`src/rtl/fifo_ptr_ctrl.sv`:
```
// rtl/fifo_ptr_ctrl.sv - write/read pointer control for a 2^ADDR_WIDTH-entry synchronous FIFO
//
// Purpose:
//   Owns the write and read pointers of the FIFO. Each pointer is ADDR_WIDTH+1
//   bits: the low ADDR_WIDTH bits address the dual-port RAM, the top bit is the
//   wrap bit used by the external full/empty status logic. Full/Empty come back
//   from that logic and gate pointer advances; they are trusted as given.
//   Also produces the handshake strobes, fill level, threshold flags and sticky
//   error flags. Every output is registered.
//
// Ports:
//   clk           rising-edge clock
//   rst           asynchronous active-high reset
//   WR_EN/RD_EN   write / read requests
//   FLUSH         synchronous clear of all FIFO state, highest priority
//   Full/Empty    status flags derived combinationally from WR_PTR/RD_PTR
//   WR_PTR/RD_PTR pointers {wrap, address}
//   WR_ACK        pulse the cycle after an accepted write
//   RD_VALID      pulse the cycle after an accepted read (lines up with RAM data)
//   Count         fill level 0..2^ADDR_WIDTH
//   Almost_Full   Count >= AF_LEVEL
//   Almost_Empty  Count <= AE_LEVEL
//   Overflow      sticky, write request while Full
//   Underflow     sticky, read request while Empty

module fifo_ptr_ctrl #(
   parameter int ADDR_WIDTH = 8,
   parameter int AF_LEVEL   = 240,
   parameter int AE_LEVEL   = 16
) (
   input  logic                  clk,
   input  logic                  rst,
   input  logic                  WR_EN,
   input  logic                  RD_EN,
   input  logic                  FLUSH,
   input  logic                  Full,
   input  logic                  Empty,
   output logic [ADDR_WIDTH:0]   WR_PTR,
   output logic [ADDR_WIDTH:0]   RD_PTR,
   output logic                  WR_ACK,
   output logic                  RD_VALID,
   output logic [ADDR_WIDTH:0]   Count,
   output logic                  Almost_Full,
   output logic                  Almost_Empty,
   output logic                  Overflow,
   output logic                  Underflow
);

   localparam int PW = ADDR_WIDTH + 1;
   localparam logic [PW-1:0] LP_AF  = PW'(AF_LEVEL);
   localparam logic [PW-1:0] LP_AE  = PW'(AE_LEVEL);
   localparam logic [PW-1:0] LP_ONE = PW'(1);

   logic [PW-1:0] r_wr_ptr;
   logic [PW-1:0] r_rd_ptr;
   logic [PW-1:0] r_count;
   logic          r_wr_ack;
   logic          r_rd_valid;
   logic          r_almost_full;
   logic          r_almost_empty;
   logic          r_overflow;
   logic          r_underflow;

   logic          w_wr_acc;
   logic          w_rd_acc;
   logic [PW-1:0] w_wr_ptr_nxt;
   logic [PW-1:0] w_rd_ptr_nxt;
   logic [PW-1:0] w_count_nxt;
   logic          w_overflow_nxt;
   logic          w_underflow_nxt;

   // While Full a simultaneous read still goes through (frees a slot) and while
   // Empty a simultaneous write still goes through; only the blocked side is
   // rejected. Reads never fall through on an empty FIFO.
   assign w_wr_acc = WR_EN & ~Full  & ~FLUSH;
   assign w_rd_acc = RD_EN & ~Empty & ~FLUSH;

   always_comb begin
      w_wr_ptr_nxt    = r_wr_ptr;
      w_rd_ptr_nxt    = r_rd_ptr;
      w_overflow_nxt  = r_overflow;
      w_underflow_nxt = r_underflow;
      if (FLUSH) begin
         w_wr_ptr_nxt    = '0;
         w_rd_ptr_nxt    = '0;
         w_overflow_nxt  = 1'b0;
         w_underflow_nxt = 1'b0;
      end else begin
         // Natural PW-bit rollover toggles the wrap bit on address 255->0.
         if (w_wr_acc) w_wr_ptr_nxt = r_wr_ptr + LP_ONE;
         if (w_rd_acc) w_rd_ptr_nxt = r_rd_ptr + LP_ONE;
         if (WR_EN & Full)  w_overflow_nxt  = 1'b1;
         if (RD_EN & Empty) w_underflow_nxt = 1'b1;
      end
   end

   // Derived from the next pointers so Count can never disagree with them;
   // modulo-2^PW subtraction gives 0..2^ADDR_WIDTH when Full/Empty are honest.
   assign w_count_nxt = w_wr_ptr_nxt - w_rd_ptr_nxt;

   always_ff @(posedge clk or posedge rst) begin
      if (rst) begin
         r_wr_ptr       <= '0;
         r_rd_ptr       <= '0;
         r_count        <= '0;
         r_wr_ack       <= 1'b0;
         r_rd_valid     <= 1'b0;
         r_almost_full  <= 1'b0;
         r_almost_empty <= 1'b1;
         r_overflow     <= 1'b0;
         r_underflow    <= 1'b0;
      end else begin
         r_wr_ptr       <= w_wr_ptr_nxt;
         r_rd_ptr       <= w_rd_ptr_nxt;
         r_count        <= w_count_nxt;
         r_wr_ack       <= w_wr_acc;
         r_rd_valid     <= w_rd_acc;
         r_almost_full  <= (w_count_nxt >= LP_AF);
         r_almost_empty <= (w_count_nxt <= LP_AE);
         r_overflow     <= w_overflow_nxt;
         r_underflow    <= w_underflow_nxt;
      end
   end

   assign WR_PTR       = r_wr_ptr;
   assign RD_PTR       = r_rd_ptr;
   assign Count        = r_count;
   assign WR_ACK       = r_wr_ack;
   assign RD_VALID     = r_rd_valid;
   assign Almost_Full  = r_almost_full;
   assign Almost_Empty = r_almost_empty;
   assign Overflow     = r_overflow;
   assign Underflow    = r_underflow;

endmodule

```
`config.mk`:
```
export PLATFORM = ihp-sg13g2
export DESIGN_NAME = fifo_ptr_ctrl
export DESIGN_NICKNAME = d
export VERILOG_FILES = /design/src/rtl/fifo_ptr_ctrl.sv
export SDC_FILE = /design/constraint.sdc
export NUM_CORES = 1
export LEC_CHECK = 0
export ABC_CLOCK_PERIOD_IN_PS = 2500
export CORE_MARGIN = 17
export CORE_UTILIZATION = 42
export CTS_BUF_LIST = sg13g2_buf_8
export DETAILED_ROUTE_END_ITERATION = 12
export DONT_BUFFER_PORTS = 1
export HOLD_SLACK_MARGIN = 0.1
export PLACE_DENSITY = 0.6
export SYNTH_ARGS = -nofsm -noshare
export SYNTH_HDL_FRONTEND = slang
export SYNTH_SLANG_ARGS = --single-unit
```
`constraint.sdc`:
```
create_clock -name clk -period 2.5 [get_ports clk]
set_input_delay 0.25 -clock clk [delete_from_list [all_inputs] [get_ports clk]]
set_output_delay 0.25 -clock clk [all_outputs]
set_load 0.01 [all_outputs]
```
==> flow_summary.ini, run 1 <==
[synthesis]
synth_top_area_share_pct = 45.6
synth_seq_cells = 33
netlist_area_sq_um = 3550
yosys_warnings = 1
synth_comb_area_leader = simple AND/OR/NAND/NOR gates
yosysSeqAreaShare_pct = 45.6
synth-xor-area-share_pct = 11.0
muxShareOfSynthArea_pct = 3.17
synth_area_leaders = dfrbpq_1 (46%), xnor2_1 (7.4%), nor2_1 (5.1%), xor2_1 (3.7%), nand2_1 (3.1%)
yosys.area.top_type = dfrbpq_1
synth_compound_area_share_pct = 8.74
syn_nets = 223
synth_cell_types = 34
synth-simple-area-share_pct = 25.9
syn_avg_cell_area_sq_um = 16.4
netlist_instances = 216

[sta]
tns_ns = 0
rsz0062_at_grt = no
drv_fanout = 0
setup_violations = 0
max_freq_mhz = 459
clock_skew_ns = 0.00299
post-route-period-util_pct = 87.1
slew_headroom_pct = 88.3
final.min_clock_period_ns = 2.18
maxSlewViolCount = 0
hold_violations = 0
tightest_slew_ns = 0.294

[power]
vdd_drop_max_mv = 1.80
clkPwrFrac_pct = 34.1
power_density_nw_per_um2 = 334
p_int_mw = 1.05
power_frac_seq_pct = 61.0
p_switching_mw = 0.203
p_leak_nw = 274
combPwrFrac_pct = 4.8
swShare_pct = 16.2

[clock_network]
worstSkewPairLatency_ns = 0.17
cts.path.max_buffers = 2
cts_tree = built
cts.clk_slew.worst_paths_ns = 0.03
cts_htree_levels = 3
cts_resized = 0
cts_made_buffers = 9
cts_hold_buf = 0
cts_sinks = 33
cts_setup_buffers = 0
cts_root_buffer = buf_8

[routing]
wl_um = 6050
vias = 1501
drc = 0
drtIter0Drc = 81
drtAntennaViolNets = 0
viasPerCell = 6.41
routedWlPerCell_um = 25.9
dr.pass1.iters = 4

[hold_path]
hold_end = Underflow
min_path_cells = 1
min_path_type = input port to flop
holdCritStartpoint = FLUSH

[worst_setup_path]
end_kind = flop
required_ns = 2.53
r2r-start = WR_PTR[0]
crit_path_max_fanout = 6
reg2regPathDepth = 11
rr_endpoint = Almost_Empty
rrSetupSlack_ns = 0.32
start_kind = flop
cp_data_arrival_time_ns = 2.21
crit_type = flop to flop

[floorplan]
die_y_um = 126
core_sq_um = 7930
io-pin-count = 40
die_w_um = 126
die_area_sq_um = 15900
row_count = 23
start_util_pct = 44.7
taps = 0

[grt]
grt_pass1_wl_um = 9680
grt_usage_pct = 5.67
gr-total-overflow = 0
grt_start_max_net_pins = 40
antenna_found_initial = 0
grt_pass1_vias = 1493

[place]
dpl-instance-area_sq_um = 3500
port_buffers = 0
dp_hpwl_um = 4610
place_congestion = 0.470
dp_cells = 218

[layout]
drive_above_1_share_pct = 8.55
stdcell_area_sq_um = 3750
diodes = 0
area.growth.synth_to_final_pct = 5.73
nets = 236
instances_no_fill = 234

[outcome]
status = finished, final reports clean

[flow_run]
cap_viol_max_count = 0
metrics by stage:
step / util [%] / hold WS, ns / power [mW] / setup slack [ns]
after CTS: 47.3 / 0.145 / 1.26 / 0.302
after global placement: 44.1 / 0.311 / 0.833 / 0.318
final: 47.3 / 0.143 / 1.25 / 0.322
after detailed placement: 44.1 / 0.314 / 0.834 / 0.318
after global routing: 47.3 / 0.146 / 1.30 / 0.0643
after floorplan: - / 0.287 / 0.826 / 0.632
logic make-up (layout without fill, tap and decap cells):
group                     Yosys count  in the layout
and+or+nand+nor                    98             98
DFF                                33             33
buffers and inverters              22             40
xor gates and xnor gates           27             27
AOI/OAI and AO/OA                  30             30
muxes                               6              6
Yosys cell counts:
| library cell | count |
|---|---|
| a21o_1 | 2 |
| a21oi_1 | 12 |
| a21oi_2 | 1 |
| a221oi_1 | 4 |
| a22oi_1 | 2 |
| and2_1 | 5 |
| and3_1 | 1 |
| and4_1 | 1 |
| buf_1 | 1 |
| buf_4 | 2 |
| buf_8 | 3 |
| dfrbpq_1 | 33 |
| inv_1 | 15 |
| inv_2 | 1 |
| mux2_1 | 4 |
| mux2_2 | 2 |
| nand2_1 | 15 |
| nand2b_1 | 6 |
| nand3_1 | 1 |
| nand3b_1 | 4 |
| nand4_1 | 9 |
| nor2_1 | 25 |
| nor2_2 | 3 |
| nor2b_1 | 6 |
| nor3_1 | 7 |
| nor3_2 | 2 |
| nor4_1 | 3 |
| nor4_2 | 1 |
| o21ai_1 | 9 |
| or2_1 | 3 |
| or3_1 | 4 |
| or4_1 | 2 |
| xnor2_1 | 18 |
| xor2_1 | 9 |
worst max-delay path, stage by stage (launching register included):
cell      delay [ns]
dfrbpq_1        0.23
nand3b_1        0.26
buf_1           0.19
nor3_2          0.25
nand2_1         0.11
xnor2_1         0.12
xnor2_1         0.23
nor3_1          0.08
o21ai_1         0.10
inv_1           0.04
nor4_1          0.27
nand4_1         0.14
state kept, by name (all words and copies together) (netlist names):
signal / cells
Count: 9
RD_PTR: 9
WR_PTR: 9
Almost_Empty: 1
Almost_Full: 1
Overflow: 1
RD_VALID: 1
Underflow: 1
WR_ACK: 1
area by class of cell:
type / count / area (sq um)
clock buffer: 9 / 212
fill: 487 / 4180
multi-input combinational: 161 / 1730
timing repair buffer: 8 / 59.9
inverter: 16 / 88.9
clock inverter: 7 / 38.1
sequential: 33 / 1620
routing by layer:
metal	track usage (%)	routed length [um]
Metal5	0	0
Metal3	9.06	2840
Metal4	0	52
Metal2	14.2	3160
power groups by stage:
| stage | registers, mW | logic, mW | clock network, mW |
|---|---|---|---|
| floorplan | 0.768 | 0.0584 | 0 |
| global placement | 0.772 | 0.0614 | 0 |
| detailed placement | 0.772 | 0.0616 | 0 |
| CTS | 0.766 | 0.0619 | 0.436 |
| global route | 0.767 | 0.0694 | 0.463 |
| finish | 0.765 | 0.0605 | 0.428 |
worst max path at each step:
| stage | startpoint | endpoint | cells past startpoint |
|---|---|---|---|
| after floorplan | Empty | Almost_Empty | 10 |
| after detailed placement | Full | Almost_Empty | 11 |
| after CTS | WR_PTR[0] | Almost_Empty | 11 |
| final | WR_PTR[0] | Almost_Empty | 11 |
| after global placement | Full | Almost_Empty | 11 |
| after global routing | WR_PTR[0] | Almost_Empty | 11 |
layout by cell type, fill, tap and decap left out, types with 9 or more instances in the layout:
cell type,count
o21ai_1,9
inv_1,22
dfrbpq_1,33
nor2_1,25
xor2_1,9
nand4_1,9
a21oi_1,12
xnor2_1,18
nand2_1,15
buf_8,9
Note: power is estimated with default switching activity, not from simulation.
==> inputs of run 2 (changes only) <==
--- a/config.mk
+++ b/config.mk
@@ -6,13 +6,15 @@
 export NUM_CORES = 1
 export LEC_CHECK = 0
 export ABC_CLOCK_PERIOD_IN_PS = 2500
+export CELL_PAD_IN_SITES_DETAIL_PLACEMENT = 0
+export CELL_PAD_IN_SITES_GLOBAL_PLACEMENT = 1
 export CORE_MARGIN = 17
 export CORE_UTILIZATION = 42
 export CTS_BUF_LIST = sg13g2_buf_8
 export DETAILED_ROUTE_END_ITERATION = 12
 export DONT_BUFFER_PORTS = 1
 export HOLD_SLACK_MARGIN = 0.1
-export PLACE_DENSITY = 0.6
+export PLACE_DENSITY = 0.72
 export SYNTH_ARGS = -nofsm -noshare
 export SYNTH_HDL_FRONTEND = slang
 export SYNTH_SLANG_ARGS = --single-unit
==> flow_summary.ini, run 2 (synthesis gave the netlist of run 1 again) <==
[clock_network]
cts_sinks = 33
cts_tree = built
cts_setup_buffers = 0
cts_htree_levels = 3
cts.path.max_buffers = 2
worstSkewPairLatency_ns = 0.17
cts_resized = 0
cts_hold_buf = 0
cts_root_buffer = buf_8
cts.clk_slew.worst_paths_ns = 0.03
cts_made_buffers = 9

[sta]
tns_ns = 0
tightest_slew_ns = 0.279
slew_headroom_pct = 88.9
setup_violations = 0
hold_violations = 0
drv_fanout = 0
maxSlewViolCount = 0
layout_setup_ws_ns = 0.299
post-route-period-util_pct = 88.1
rsz0062_at_grt = no
final.min_clock_period_ns = 2.20
max_freq_mhz = 454
holdWs_ns = 0.141
clock_skew_ns = 0.00168

[layout]
diodes = 0
final_cell_mix = dfrbpq_1 (33), nor2_1 (25), inv_1 (22), xnor2_1 (18), nand2_1 (15)
instances_no_fill = 235
drive_above_1_share_pct = 8.09
final_common_cell = dfrbpq_1
n_fill_cell = 471
nets = 237
area.growth.synth_to_final_pct = 5.88

[worst_setup_path]
crit_start = WR_PTR[0]
end_kind = flop
crit_path_max_fanout = 8
cpLargestDelayFamily = simple AND/OR/NAND/NOR gates
rr_endpoint = Almost_Empty
critPathBufInv = 1
cp_data_arrival_time_ns = 2.23
worst_path_max_delay_cell = a221oi_1
reg2regPathDepth = 11
rrSetupSlack_ns = 0.30
crit_path_cell_trace = nand3b_1 -> buf_1 -> o21ai_1 -> nand2_1 -> nor3_1 -> or3_1 -> a21oi_2 -> a221oi_1 -> mux2_2 -> nor2_2 -> nand4_1
max_stage_delay_ns = 0.25
crit_type = flop to flop
r2r-start = WR_PTR[0]
cp.depth = 11
crit_end = Almost_Empty
start_kind = flop
required_ns = 2.53

[routing]
viasPerCell = 6.40
wl_um = 6060
dr.pass1.iters = 4
drtIter0Drc = 85
vias = 1503
drtAntennaViolNets = 0
drc = 0
routedWlPerCell_um = 25.8

[hold_path]
min_path_type = input port to flop

[grt]
grt_pass1_vias = 1554
grt_pass1_wl_um = 9830
gr-total-overflow = 0
grt_start_max_net_pins = 40
antenna_found_initial = 0
grt_usage_pct = 5.78

[floorplan]
die_y_um = 126
die_w_um = 126
io-pin-count = 40
row_count = 23
core_sq_um = 7930
die_area_sq_um = 15900
taps = 0
start_util_pct = 44.7

[power]
power_density_nw_per_um2 = 333
p_leak_nw = 277
power.total_mw = 1.25
vdd_drop_max_mv = 1.77

[place]
dp_slack_ns = 0.340
dp_cells = 219
port_buffers = 0
place_congestion = 0.467
dp_hpwl_um = 4660

[outcome]
status = finished, final reports clean

[flow_run]
cap_viol_max_count = 0
run 2: metal layers:
layer	global-route usage (%)	vias to the layer above	routed length, um
Metal1	-	797	-
Metal2	13.5	688	3020
Metal3	10.0	18	2940
Metal4	0	0	109
Metal5	0	-	0
run 2: stage by stage:
| step | area (sq um) | utilization, % |
|---|---|---|
| after floorplan | 3550 | - |
| after global placement | 3510 | 44.2 |
| after detailed placement | 3510 | 44.2 |
| after CTS | 3760 | 47.4 |
| after global routing | 3760 | 47.4 |
| final | 3760 | 47.4 |
run 2: how the worst min path moves through the flow:
stage,endpoint,cells after the start,from,slack [ns]
finish,Overflow,1,FLUSH,0.14
global route,Overflow,1,FLUSH,0.14
CTS,Overflow,1,FLUSH,0.14
detailed placement,Overflow,2,Overflow,0.31
global placement,Overflow,2,Overflow,0.31
floorplan,Overflow,2,Overflow,0.29
run 2: final cells by class:
type | instances | area [sq um] | area share [%]
clock buffers | 9 | 212 | 5.65
clock inverters | 7 | 38.1 | 1.01
repair buffers | 9 | 65.3 | 1.74
flip-flops and latches | 33 | 1620 | 43.0
multi-input cells | 161 | 1730 | 46.2
inverters | 16 | 88.9 | 2.37
run 2: worst register-to-register path, delay by kind of cell (launching register included):
kind | cells | stage delay [ns]
AND/OR/NAND/NOR | 6 | 0.86
AO/OA/AOI/OAI | 3 | 0.55
multiplexers | 1 | 0.24
flip-flops | 1 | 0.23
buffers and inverters | 1 | 0.20
run 2: report_power, final:
group / switching [mW] / internal (mW)
combinational: 0.0350 / 0.0261
sequential: 0.0142 / 0.751
clock: 0.150 / 0.272
==> inputs of run 3 (changes only) <==
--- a/config.mk
+++ b/config.mk
@@ -13,7 +13,8 @@
 export CTS_BUF_LIST = sg13g2_buf_8
 export DETAILED_ROUTE_END_ITERATION = 12
 export DONT_BUFFER_PORTS = 1
-export HOLD_SLACK_MARGIN = 0.1
+export HOLD_SLACK_MARGIN = 0.06
+export MAX_ROUTING_LAYER = Metal4
 export PLACE_DENSITY = 0.72
 export SYNTH_ARGS = -nofsm -noshare
 export SYNTH_HDL_FRONTEND = slang
==> flow_summary.ini, run 3 (synthesis gave the netlist of run 1 again) <==
[layout]
register_area_sq_um = 1620
final_cell_mix = dfrbpq_1 (33), nor2_1 (25), inv_1 (22), xnor2_1 (18), nand2_1 (15)
final_common_cell = dfrbpq_1
diodes = 0
drive_above_1_share_pct = 8.09
area.growth.synth_to_final_pct = 5.88
n_fill_cell = 471
nets = 237
multi_input_area_sq_um = 1730
stdcell_area_sq_um = 3760

[grt]
antenna_found_initial = 0
grt_start_max_net_pins = 40
gr-total-overflow = 0
grt_pass1_vias = 1559
grt_usage_pct = 8.05
grt_pass1_wl_um = 9860

[sta]
maxSlewViolCount = 0
hold_violations = 0
tns_ns = 0
tightest_slew_ns = 0.279
post-route-period-util_pct = 87.8
final.min_clock_period_ns = 2.20
slew_headroom_pct = 88.9
rsz0062_at_grt = no
clock_skew_ns = 0.00389
drv_fanout = 0
max_freq_mhz = 455
setup_violations = 0

[clock_network]
cts_sinks = 33
cts_htree_levels = 3
cts_setup_buffers = 0
cts_tree = built
cts_resized = 0
cts.clk_slew.worst_paths_ns = 0.03
cts_made_buffers = 9
worstSkewPairLatency_ns = 0.17
cts.path.max_buffers = 2
cts_root_buffer = buf_8
cts_hold_buf = 0

[routing]
viasPerCell = 6.41
vias = 1506
drc = 0
drtAntennaViolNets = 0
wl_um = 6080
drtIter0Drc = 57
routedWlPerCell_um = 25.9
dr.pass1.iters = 4

[outcome]
status = finished, final reports clean

[worst_setup_path]
required_ns = 2.53
start_kind = flop
cp_data_arrival_time_ns = 2.22
end_kind = flop
rrSetupSlack_ns = 0.30
rr_endpoint = Almost_Empty
r2r-start = WR_PTR[0]
crit_type = flop to flop
crit_path_max_fanout = 8
reg2regPathDepth = 11

[floorplan]
die_w_um = 126
die_area_sq_um = 15900
die_y_um = 126
taps = 0
start_util_pct = 44.7
io-pin-count = 40
row_count = 23
core_sq_um = 7930

[power]
power_density_nw_per_um2 = 333
power.total_mw = 1.25
vdd_drop_max_mv = 1.76
p_leak_nw = 277

[place]
place_congestion = 0.575
dpl-instance-area_sq_um = 3510
dp_hpwl_um = 4660
port_buffers = 0

[hold_path]
holdCritStartpoint = FLUSH
min_path_cells = 1
hold_end = Overflow
min_path_type = input port to flop

[flow_run]
cap_viol_max_count = 0
[run 3: cell counts in the layout (fill, tap and decap cells not counted)]
Identical to the previous run, type by type.
[run 3: worst max-delay path by stage]
stage	start	end	slack (ns)	cells past startpoint
finish	WR_PTR[0]	Almost_Empty	0.30	11
global route	WR_PTR[0]	Almost_Empty	0.09	11
CTS	WR_PTR[0]	Almost_Empty	0.31	11
detailed placement	Full	Almost_Empty	0.34	11
global placement	Full	Almost_Empty	0.35	11
floorplan	Empty	Almost_Empty	0.63	10
[run 3: through the flow]
stage          std cells  utilization [%]  hold WS, ns  setup slack (ns)
2_1_floorplan        216                -        0.287             0.632
3_3_place_gp         219             44.2        0.314             0.351
3_5_place_dp         219             44.2        0.313             0.340
4_1_cts              235             47.4        0.141             0.315
5_1_grt              235             47.4        0.127            0.0923
6_report             235             47.4        0.137             0.304
[run 3: routing by layer]
layer   part of all wire (%)  routed length (um)  global-route usage, %
Metal3                    48                2940                   10.0
Metal2                    50                3050                   13.5
Metal5                     0                   0                      -
Metal4                   1.5                  89                      0
[run 3: power breakdown]
part | internal [mW] | switching (mW) | total (mW)
logic | 0.0261 | 0.0350 | 0.0611
registers | 0.751 | 0.0142 | 0.765
clock network | 0.272 | 0.151 | 0.424
[run 3: final cells by class]
type                    instances  share of cell area (%)
clock inverters                 7                    1.01
repair buffers                  9                    1.74
clock buffers                   9                    5.65
flip-flops and latches         33                    43.0
multi-input cells             161                    46.2
inverters                      16                    2.37
[run 3: worst max-delay path, cell delays in order, from the launching register on]
cell	delay (ns)
dfrbpq_1	0.23
nand3b_1	0.18
buf_1	0.19
o21ai_1	0.19
nand2_1	0.19
nor3_1	0.14
or3_1	0.15
a21oi_2	0.11
a221oi_1	0.24
mux2_2	0.23
nor2_2	0.08
nand4_1	0.12
